--- config.mk ---
export PLATFORM = ihp-sg13g2
export DESIGN_NAME = usbf_func_seq
export DESIGN_NICKNAME = d
export VERILOG_FILES = /design/src/rtl/usbf_func_seq.sv
export SDC_FILE = /design/constraint.sdc
export NUM_CORES = 1
export LEC_CHECK = 0
export ABC_AREA = 1
export BUFFER_PORTS_ARGS = -buffer_cell sg13g2_buf_2
export CAP_MARGIN = 0
export CORE_ASPECT_RATIO = 1.4
export CORE_MARGIN = 22
export CORE_UTILIZATION = 35
export CTS_CLUSTER_SIZE = 6
export DETAILED_ROUTE_END_ITERATION = 16
export PLACE_DENSITY = 0.66
export SYNTH_ARGS = -nofsm -noshare
export SYNTH_HDL_FRONTEND = slang
export SYNTH_SLANG_ARGS = --single-unit
--- constraint.sdc ---
create_clock -name clk_i -period 2.3 [get_ports clk_i]
set_input_delay 0.345 -clock clk_i [delete_from_list [all_inputs] [get_ports clk_i]]
set_output_delay 0.345 -clock clk_i [all_outputs]
set_load 0.05 [all_outputs]
--- src/rtl/usbf_func_seq.sv ---
// usbf_func_seq: Wishbone master that programs the USB function core after reset and services its interrupts.
// Latency: 2 cycles per zero-wait access; 2+4*NUM_EP init accesses; interrupt to ev_valid_o in 6 cycles.
// Backpressure: wb_stb_o held until ack or timeout; events held on ev_valid_o until ev_ready_i.
module usbf_func_seq #(
  parameter int                   NUM_EP       = 2,
  parameter int                   ADDR_W       = 18,
  parameter logic [NUM_EP*32-1:0] EP_CSR_INIT  = {32'h04050A00, 32'h00030A00},
  parameter logic [NUM_EP*32-1:0] EP_INT_INIT  = {NUM_EP{32'h3F3F0000}},
  parameter logic [NUM_EP*32-1:0] EP_BUF0_INIT = {32'h02002000, 32'h02000000},
  parameter logic [NUM_EP*32-1:0] EP_BUF1_INIT = {32'h02003000, 32'h02001000},
  parameter logic [31:0]          INT_MSK_INIT = 32'h000000FF,
  parameter int                   WB_TIMEOUT   = 255
) (
  input  logic              clk_i,
  input  logic              rst_i,
  output logic [ADDR_W-1:0] wb_addr_o,
  output logic [31:0]       wb_data_o,
  input  logic [31:0]       wb_data_i,
  input  logic              wb_ack_i,
  output logic              wb_we_o,
  output logic              wb_stb_o,
  output logic              wb_cyc_o,
  input  logic              inta_i,
  input  logic              intb_i,
  output logic              ev_valid_o,
  input  logic              ev_ready_i,
  output logic [1:0]        ev_ep_o,
  output logic [31:0]       ev_status_o,
  output logic              ready_o,
  output logic              err_o,
  output logic [7:0]        err_cnt_o
);

  localparam logic [2:0] S_INIT_WR = 3'd0;
  localparam logic [2:0] S_WB_WAIT = 3'd1;
  localparam logic [2:0] S_IDLE    = 3'd2;
  localparam logic [2:0] S_RD_SRC  = 3'd3;
  localparam logic [2:0] S_DECODE  = 3'd4;
  localparam logic [2:0] S_RD_EP   = 3'd5;
  localparam logic [2:0] S_EV_HOLD = 3'd6;

  localparam logic [1:0] OP_INIT = 2'd0;
  localparam logic [1:0] OP_SRC  = 2'd1;
  localparam logic [1:0] OP_EP   = 2'd2;

  localparam logic [4:0]  LAST_IDX = 5'(2 + 4*NUM_EP - 1);
  localparam logic [15:0] TO_LAST  = 16'(WB_TIMEOUT - 1);

  // Parameter vectors widened to four endpoints so the slice index never leaves the vector.
  localparam logic [127:0] CSR_V  = 128'(EP_CSR_INIT);
  localparam logic [127:0] INT_V  = 128'(EP_INT_INIT);
  localparam logic [127:0] BUF0_V = 128'(EP_BUF0_INIT);
  localparam logic [127:0] BUF1_V = 128'(EP_BUF1_INIT);

  logic [2:0]        state_q;
  logic [1:0]        op_q;
  logic [4:0]        idx_q;
  logic [1:0]        ep_q;
  logic              src_reinit_q;
  logic [NUM_EP-1:0] src_ep_q;
  logic [15:0]       to_cnt_q;

  logic [3:0]  ep_step;
  logic [7:0]  init_addr;
  logic [31:0] init_data;
  logic        ep_hit;
  logic [1:0]  ep_sel;

  // Address/data of init step idx_q: FA first, then four registers per endpoint, INT_MSK last.
  always_comb begin
    ep_step   = 4'(idx_q - 5'd1);
    init_addr = {2'b01, ep_step, 2'b00};
    init_data = '0;
    if (idx_q == 5'd0) begin
      init_addr = 8'h04;
    end else if (idx_q == LAST_IDX) begin
      init_addr = 8'h08;
      init_data = INT_MSK_INIT;
    end else begin
      case (ep_step[1:0])
        2'd0:    init_data = CSR_V[{ep_step[3:2], 5'd0} +: 32];
        2'd1:    init_data = INT_V[{ep_step[3:2], 5'd0} +: 32];
        2'd2:    init_data = BUF0_V[{ep_step[3:2], 5'd0} +: 32];
        default: init_data = BUF1_V[{ep_step[3:2], 5'd0} +: 32];
      endcase
    end
  end

  // Lowest-numbered endpoint with a pending interrupt bit.
  always_comb begin
    ep_hit = 1'b0;
    ep_sel = 2'd0;
    for (int n = 0; n < NUM_EP; n++) begin
      if (src_ep_q[n] && !ep_hit) begin
        ep_hit = 1'b1;
        ep_sel = 2'(n);
      end
    end
  end

  // Sequencer: issues one Wishbone access at a time and walks init / interrupt service.
  always_ff @(posedge clk_i or posedge rst_i) begin
    if (rst_i) begin
      state_q      <= S_INIT_WR;
      op_q         <= OP_INIT;
      idx_q        <= '0;
      ep_q         <= '0;
      src_reinit_q <= 1'b0;
      src_ep_q     <= '0;
      to_cnt_q     <= '0;
      wb_addr_o    <= '0;
      wb_data_o    <= '0;
      wb_we_o      <= 1'b0;
      wb_stb_o     <= 1'b0;
      wb_cyc_o     <= 1'b0;
      ev_valid_o   <= 1'b0;
      ev_ep_o      <= '0;
      ev_status_o  <= '0;
      ready_o      <= 1'b0;
      err_o        <= 1'b0;
      err_cnt_o    <= '0;
    end else begin
      case (state_q)
        S_INIT_WR: begin
          wb_addr_o <= ADDR_W'(init_addr);
          wb_data_o <= init_data;
          wb_we_o   <= 1'b1;
          wb_stb_o  <= 1'b1;
          wb_cyc_o  <= 1'b1;
          op_q      <= OP_INIT;
          to_cnt_q  <= '0;
          state_q   <= S_WB_WAIT;
        end
        S_WB_WAIT: begin
          if (wb_ack_i) begin
            wb_we_o  <= 1'b0;
            wb_stb_o <= 1'b0;
            wb_cyc_o <= 1'b0;
            case (op_q)
              OP_INIT: begin
                if (idx_q == LAST_IDX) begin
                  ready_o <= 1'b1;
                  state_q <= S_IDLE;
                end else begin
                  idx_q   <= idx_q + 5'd1;
                  state_q <= S_INIT_WR;
                end
              end
              OP_SRC: begin
                src_reinit_q <= wb_data_i[28] | wb_data_i[25];
                src_ep_q     <= wb_data_i[NUM_EP-1:0];
                state_q      <= S_DECODE;
              end
              default: begin
                ev_valid_o  <= 1'b1;
                ev_ep_o     <= ep_q;
                ev_status_o <= wb_data_i;
                state_q     <= S_EV_HOLD;
              end
            endcase
          end else if (to_cnt_q == TO_LAST) begin
            // Slave is unresponsive: abandon the access and bring the core up again.
            wb_we_o  <= 1'b0;
            wb_stb_o <= 1'b0;
            wb_cyc_o <= 1'b0;
            err_o    <= 1'b1;
            if (err_cnt_o != 8'hFF) err_cnt_o <= err_cnt_o + 8'd1;
            ready_o  <= 1'b0;
            idx_q    <= '0;
            state_q  <= S_INIT_WR;
          end else begin
            to_cnt_q <= to_cnt_q + 16'd1;
          end
        end
        S_IDLE: begin
          if (inta_i || intb_i) state_q <= S_RD_SRC;
        end
        S_RD_SRC: begin
          wb_addr_o <= ADDR_W'(8'h0C);
          wb_data_o <= '0;
          wb_we_o   <= 1'b0;
          wb_stb_o  <= 1'b1;
          wb_cyc_o  <= 1'b1;
          op_q      <= OP_SRC;
          to_cnt_q  <= '0;
          state_q   <= S_WB_WAIT;
        end
        S_DECODE: begin
          // Bus reset / attach outrank endpoint bits, which are dropped with the re-init.
          if (src_reinit_q) begin
            ready_o <= 1'b0;
            idx_q   <= '0;
            state_q <= S_INIT_WR;
          end else if (ep_hit) begin
            ep_q    <= ep_sel;
            state_q <= S_RD_EP;
          end else begin
            state_q <= S_IDLE;
          end
        end
        S_RD_EP: begin
          wb_addr_o <= ADDR_W'({2'b01, ep_q, 4'h4});
          wb_data_o <= '0;
          wb_we_o   <= 1'b0;
          wb_stb_o  <= 1'b1;
          wb_cyc_o  <= 1'b1;
          op_q      <= OP_EP;
          to_cnt_q  <= '0;
          state_q   <= S_WB_WAIT;
        end
        S_EV_HOLD: begin
          if (ev_ready_i) begin
            ev_valid_o <= 1'b0;
            state_q    <= S_IDLE;
          end
        end
        default: state_q <= S_INIT_WR;
      endcase
    end
  end

endmodule

==> flow_summary.rst, run 1 <==
.. list-table::
   :header-rows: 1

   * - Metric
     - Value
   * - Run status
     - finished with violations
   * - Failing checks
     - fanout limit
   * - Per-cell routed wire length
     - 25.4 um
   * - Most common cell after layout, fill and taps aside
     - buf_2
   * - Num tapcells
     - 0
   * - GRT Resource Usage Total
     - 0.0563
   * - Total of endpoints with negative setup slack in the final report
     - 0
   * - Router iterations before antenna repair
     - 4
   * - Tot Pwr
     - 6.53 mW
   * - Required time reported for the critical path endpoint
     - 2480 ps
   * - Die Y
     - 218 um
   * - Dpl hpwl
     - 12200 um
   * - Synth top area cells
     - dfrbpq_1, mux2_1, nand2_1, inv_1, o21ai_1
   * - Placement Rows
     - 45
   * - Top cell type by total area after synthesis
     - dfrbpq_1
   * - Number of violations of the max-capacitance limit
     - 0
   * - Count of antenna-violating nets left after detailed routing
     - 0
   * - Number of synthesized register bits
     - 90
   * - Leakage power
     - 795 nW
   * - Design Area, Final
     - 0.00940 sq mm
   * - Worst-margin pin slew
     - 287 ps
   * - Number of max-slew violations in the final report
     - 0
   * - Core area
     - 0.0211 sq mm
   * - Final-stage net count
     - 617
   * - Number of global-route vias before repair
     - 3354
   * - Cts hold-fix bufs
     - 0
   * - Via density
     - 5.42
   * - Effective utilization at floorplan
     - 0.360
   * - Max FO, Critical Path
     - 7
   * - Final critical path time including I/O delays and setup
     - 1590 ps
   * - Clock root buffer
     - buf_8
   * - RR Startpoint
     - state_q[2]$_DFFE_PP0P_
   * - Final Skew
     - 2.58 ps
   * - Count of port buffers added during placement
     - 113
   * - Element type at the critical path end
     - flop
   * - Endpoint arrival time on the critical path
     - 1770 ps
   * - Sequential share of the synthesized area
     - 0.580
   * - Total standard cell area after synthesis
     - 0.00760 sq mm
   * - Number of post-CTS setup repair buffers
     - 0
   * - Count of cells along the worst hold path
     - 2
   * - Die footprint
     - 0.0368 sq mm
   * - Final hold violation count
     - 0
   * - Synth cell types
     - 32
   * - Total wirelength of the detailed-routed design
     - 14800 um
   * - Power Dens Cells
     - 694 mW/mm^2
   * - Worst Path Class, Setup
     - reg -> reg
   * - Class of the tightest hold or removal check
     - in -> reg
   * - Metal2 wire length
     - 7520 um
   * - Antenna violations before repair
     - 0
   * - Area delta synth->final
     - 23.6%
   * - Post-cts resize count
     - 0
   * - Kind of start point of the critical path
     - flop
   * - Pin count of the biggest net entering global routing
     - 17
   * - Via count
     - 3160
   * - Achievable Freq
     - 630 MHz
   * - Number of buffers inserted during clock tree synthesis
     - 17
   * - Clk pin slew, worst setup/hold paths
     - 30 ps
   * - Pins over their fanout limit
     - 1
   * - Reg-to-reg critical path endpoint
     - ev_status_o[22]$_DFFE_PP0P_
   * - Hold Startpoint
     - wb_data_i[27]
   * - Post-placement cell area
     - 0.00862 sq mm
   * - Relative max-transition margin
     - 0.886
   * - Amount of wire on Metal3 after detailed routing
     - 7150 um
   * - Synth Flop Type
     - dfrbpq_1
   * - Sink count of the clock tree
     - 90
   * - Wire length of the first global-routing pass
     - 23000 um
   * - YS warnings
     - 1
   * - Most frequent cells in the layout
     - buf_2, dfrbpq_1, inv_1, nand2_1, nor2_1
   * - Worst reg2reg setup slack
     - 710 ps
   * - Count of pins on the block boundary
     - 136
   * - Antenna Diode Count
     - 0
   * - Mean instance size in the synthesized netlist
     - 17.1 sq um
   * - First DRT Iteration DRCs
     - 141
   * - Overflow left after global routing
     - 0
   * - Width of the chip
     - 169 um
   * - Accumulated negative setup slack
     - 0 ps
   * - Proportion of layout cells with a drive suffix above 1
     - 0.249
   * - Part of the cycle the worst path needs
     - 0.690
   * - H-tree lvl count
     - 4
   * - Final estimated routing congestion in global placement
     - 0.616
   * - Cell count of the worst reg-to-reg path
     - 7
   * - Min-Delay Endpoint
     - ev_status_o[27]$_DFFE_PP0P_
   * - TritonCTS clock tree
     - done
   * - Peak supply drop
     - 10.2 mV
   * - Fraction of post-synthesis cell area in the top cell type by area
     - 0.580
   * - Post-synthesis instance total
     - 445
   * - Clock latency on the worst-skew pair
     - 300 ps
   * - Detailed-routed wire length on Metal4
     - 132 um
   * - Number of DRC violations after detailed routing
     - 0
   * - Unrepaired setup endpoints after global routing
     - no
   * - Bufs on Longest Clock Path
     - 2
-- sequential cells by signal, indices dropped and copies added (netlist names), 3 cells and up --
register	count
err_cnt_o	8
to_cnt_q	16
state_q	3
wb_data_o	9
ev_status_o	32
idx_q	5
wb_addr_o	5
-- cell type report --
cell class	instances	area, sq um
clock buffers	17	749
clock inverters	6	32.7
fillers	1261	11700
inverters	61	336
multi-input cells	246	2480
flip-flops and latches	90	4410
tie cells	22	160
repair buffers	141	1230
-- critical path, stage by stage, from the launching register on --
cell,delay [ps]
dfrbpq_1,230
inv_2,60
nand3_1,180
nor2_1,250
nand2_1,290
buf_1,180
buf_1,140
mux2_1,150
-- cells in the mapped netlist (all sizes together), types with 5 or more instances --
library cell,n
nor3,13
nand4,5
o21ai,34
nand2,51
a22oi,6
buf,47
dfrbpq,90
a21oi,17
nor2b,11
nand3,22
inv,61
mux2,31
nor2,36
-- metal layers --
layer   track usage  vias to the layer above  share of wire
Metal2        0.136                     1394           0.51
Metal1            -                     1733              -
Metal5            0                        -              0
Metal3       0.0932                       33           0.48
Metal4            0                        0         0.0089
-- kinds of logic (layout without fill, tap and decap cells) --
logic type	Yosys count	in the layout	synth area share
muxes	31	31	0.0740
and+or+nand+nor	148	148	0.164
AOI/OAI and AO/OA	62	62	0.0787
xor gates and xnor gates	5	5	0.00954
other	1	22	0.000954
buffers and inverters	108	225	0.0933
DFF	90	90	0.580
-- worst max path at each step --
stage	start	to	slack (ps)	cells after the start
2_1_floorplan	rst_i	ep_q[0]$_DFFE_PP0P_	190	1
3_3_place_gp	state_q[2]$_DFFE_PP0P_	ev_status_o[9]$_DFFE_PP0P_	780	7
3_5_place_dp	state_q[2]$_DFFE_PP0P_	ev_status_o[22]$_DFFE_PP0P_	700	7
4_1_cts	state_q[2]$_DFFE_PP0P_	ev_status_o[22]$_DFFE_PP0P_	700	7
5_1_grt	state_q[2]$_DFFE_PP0P_	ev_status_o[8]$_DFFE_PP0P_	580	7
6_report	state_q[2]$_DFFE_PP0P_	ev_status_o[22]$_DFFE_PP0P_	710	7
-- power by group --
group | switching (mW) | internal, mW | total [mW]
clock network | 0.463 | 1.05 | 1.51
logic | 1.42 | 0.602 | 2.02
registers | 0.181 | 2.81 | 2.99
-- through the flow --
| stage | std cells | hold slack, ps | utilization | setup slack (ps) |
|---|---|---|---|---|
| after floorplan | 466 | 270 | - | 192 |
| after global placement | 560 | 273 | 0.407 | 784 |
| after detailed placement | 560 | 282 | 0.407 | 705 |
| after CTS | 583 | 223 | 0.444 | 699 |
| after global routing | 583 | 214 | 0.444 | 584 |
| final | 583 | 241 | 0.444 | 712 |
(Power assumes the default switching activity.)
==> inputs of run 2 (changes only) <==
- PLACE_DENSITY: 0.66 -> 0.68
- clock period: 2.3 -> 1.3 ns (I/O delays scaled with it)
==> flow_summary.rst, run 2 (synthesis results as in run 1) <==
.. list-table::
   :header-rows: 1

   * - Metric
     - Value
   * - Number of max-slew violations in the final report
     - 0 (unchanged)
   * - H-tree lvl count
     - 4 (unchanged)
   * - Library cell appearing most often on the critical path
     - nand2_2
   * - Worst Hold Margin
     - 93.9 ps (-147 ps)
   * - Number of violations of the max-capacitance limit
     - 0 (unchanged)
   * - Pin count of the biggest net entering global routing
     - 17 (unchanged)
   * - Per-cell routed wire length
     - 24.2 um (-4.6%)
   * - Power Dens Cells
     - 1200 mW/mm^2 (+73%)
   * - Count of cells along the worst hold path
     - 2 (unchanged)
   * - Num tapcells
     - 0 (unchanged)
   * - Peak supply drop
     - 52.5 mV (+420%)
   * - Width of the chip
     - 169 um (unchanged)
   * - Count of pins on the block boundary
     - 136 (unchanged)
   * - Hold Startpoint
     - wb_data_i[2]
   * - First DRT Iteration DRCs
     - 124 (-12%)
   * - Number of DRC violations after detailed routing
     - 0 (unchanged)
   * - Start point of the critical path
     - state_q[2]$_DFFE_PP0P_
   * - Achievable Freq
     - 833 MHz (+32%)
   * - Most frequent cells in the layout
     - buf_2, dfrbpq_1, inv_1, buf_1, nand2_1
   * - Required time reported for the critical path endpoint
     - 1480 ps (-1000 ps)
   * - Delay-heaviest family, CP
     - simple AND/OR/NAND/NOR gates
   * - Effective utilization at floorplan
     - 0.360 (unchanged)
   * - Overflow left after global routing
     - 0 (unchanged)
   * - Crit path to
     - to_cnt_q[15]$_DFFE_PP0P_
   * - Final estimated routing congestion in global placement
     - 0.597 (-3.0%)
   * - Die Y
     - 218 um (unchanged)
   * - GRT Resource Usage Total
     - 0.0566 (+0.000295)
   * - Run status
     - finished with violations
   * - RR Startpoint
     - state_q[2]$_DFFE_PP0P_
   * - Die footprint
     - 0.0368 sq mm (unchanged)
   * - GR Layer Usage Metal3
     - 0.0992 (+0.00605)
   * - Number of flip-flops in the largest register
     - 32 (unchanged)
   * - Clock root buffer
     - buf_8
   * - Placement Rows
     - 45 (unchanged)
   * - Endpoint arrival time on the critical path
     - 1380 ps (-390 ps)
   * - Largest reg by FF count
     - ev_status_o
   * - Largest registers
     - ev_status_o: 32 flops, to_cnt_q: 16 flops, wb_data_o: 9 flops
   * - Clock latency on the worst-skew pair
     - 300 ps (about the same)
   * - Proportion of layout cells with a drive suffix above 1
     - 0.287 (+0.0384)
   * - Count of antenna-violating nets left after detailed routing
     - 0 (unchanged)
   * - Antenna violations before repair
     - 0 (unchanged)
   * - Worst reg2reg setup slack
     - 100 ps (-610 ps)
   * - Design Area, Final
     - 0.00982 sq mm (+4.5%)
   * - Dpl hpwl
     - 12400 um (+1.4%)
   * - Cell with the largest stage delay on the worst path
     - dfrbpq_2
   * - Core area
     - 0.0211 sq mm (unchanged)
   * - Final hold violation count
     - 0 (unchanged)
   * - Area delta synth->final
     - 29.2%
   * - Global routing usage on Metal2
     - 0.129 (-0.00710)
   * - Part of the cycle the worst path needs
     - 0.923 (+0.233)
   * - Pins over their fanout limit
     - 1 (unchanged)
   * - Antenna Diode Count
     - 0 (unchanged)
   * - TritonCTS clock tree
     - done
   * - Bufs on Longest Clock Path
     - 2 (unchanged)
   * - Cell count of the worst reg-to-reg path
     - 11 (+4)
   * - Post-placement cell area
     - 0.00887 sq mm (+3.0%)
   * - Count of port buffers added during placement
     - 113 (unchanged)
   * - Global-route track usage on Metal4
     - 0.000612 (+0.000612)
   * - Wire length of the first global-routing pass
     - 23400 um (+1.9%)
   * - Cts hold-fix bufs
     - 0 (unchanged)
   * - Clk pin slew, worst setup/hold paths
     - 30 ps (about the same)
   * - Relative max-transition margin
     - 0.913 (+0.0276)
   * - Via count
     - 3304 (+4.6%)
   * - Number of buffers inserted during clock tree synthesis
     - 17 (unchanged)
   * - Final-stage net count
     - 654 (+6.0%)
   * - Total of endpoints with negative setup slack in the final report
     - 0 (unchanged)
   * - Most common cell after layout, fill and taps aside
     - buf_2
   * - Worst Path Class, Setup
     - reg -> reg
   * - Maximum single-stage delay on the critical path
     - 200 ps (-90 ps)
   * - Leakage power
     - 774 nW (-2.6%)
   * - Max FO, Critical Path
     - 4 (-3)
   * - Final Skew
     - 12.4 ps (+9.77 ps)
   * - Worst-margin pin slew
     - 217 ps (-69.3 ps)
   * - Buf/Inv on CP
     - 2 (-1)
   * - Sink count of the clock tree
     - 90 (unchanged)
   * - Path length in cells of the critical path
     - 11 (+4)
   * - Kind of start point of the critical path
     - flop
   * - Element type at the critical path end
     - flop
   * - Via density
     - 5.33 (-1.7%)
   * - Busiest metal layer after global routing
     - Metal2
   * - Number of global-route vias before repair
     - 3584 (+6.9%)
   * - Final critical path time including I/O delays and setup
     - 1200 ps (-388 ps)
   * - Class of the tightest hold or removal check
     - in -> reg
   * - Router iterations before antenna repair
     - 4 (unchanged)
   * - Cell-by-cell trace of the critical path
     - inv_2 -> nand3_1 -> buf_4 -> nor2_2 -> nand2_2 -> nand2_2 -> nand3_1 -> nor2b_2 -> nand2_2 -> nand2b_2 -> nor2b_2
   * - Reg-to-reg critical path endpoint
     - to_cnt_q[15]$_DFFE_PP0P_
   * - Failing checks
     - fanout limit
   * - Total wirelength of the detailed-routed design
     - 15000 um (+1.5%)
[run 2: where the power goes]
group / switching (mW) / internal, mW
clock: 0.813 / 1.85
sequential: 0.319 / 4.97
combinational: 2.61 / 1.25
[run 2: stage by stage]
| step | setup WS (ps) | setup TNS (ps) | instances | utilization | power, mW |
|---|---|---|---|---|---|
| finish | 99.6 | 0 | 620 | 0.464 | 11.8 |
| global route | -9.16 | -15.4 | 620 | 0.464 | 12.3 |
| CTS | 16.8 | 0 | 614 | 0.458 | 11.8 |
| detailed placement | -6.06 | -6.06 | 587 | 0.420 | 9.08 |
| global placement | 38.5 | 0 | 587 | 0.420 | 9.03 |
| floorplan | 33.6 | 0 | 466 | - | 7.91 |
[run 2: routing by layer]
metal,wire length (um),vias to the layer above
Metal3,7350,48
Metal4,322,0
Metal1,-,1805
Metal5,0,-
Metal2,7340,1451
[run 2: what timing repair did]
item	in CTS	in global routing
setup buffers	4	6
gates resized for setup	4	23
setup endpoints to repair	5	52
hold endpoints to repair	0	0
cloned	0	0
pin swaps	1	9
[run 2: layout make-up]
type	instances	area [sq um]
multi-input cells	246	2540
flip-flops and latches	90	4410
clock inverters	6	32.7
clock buffers	17	749
tie cells	22	160
inverters	61	343
repair buffers	178	1580
fillers	1243	11300
[run 2: worst min-delay path by stage]
stage                     slack, ps                          to
after floorplan                 270         ep_q[0]$_DFFE_PP0P_
after global placement          280           err_o$_DFFE_PP0P_
after detailed placement        280           err_o$_DFFE_PP0P_
after CTS                        70  ev_status_o[2]$_DFFE_PP0P_
after global routing             70  ev_status_o[2]$_DFFE_PP0P_
final                            90  ev_status_o[2]$_DFFE_PP0P_
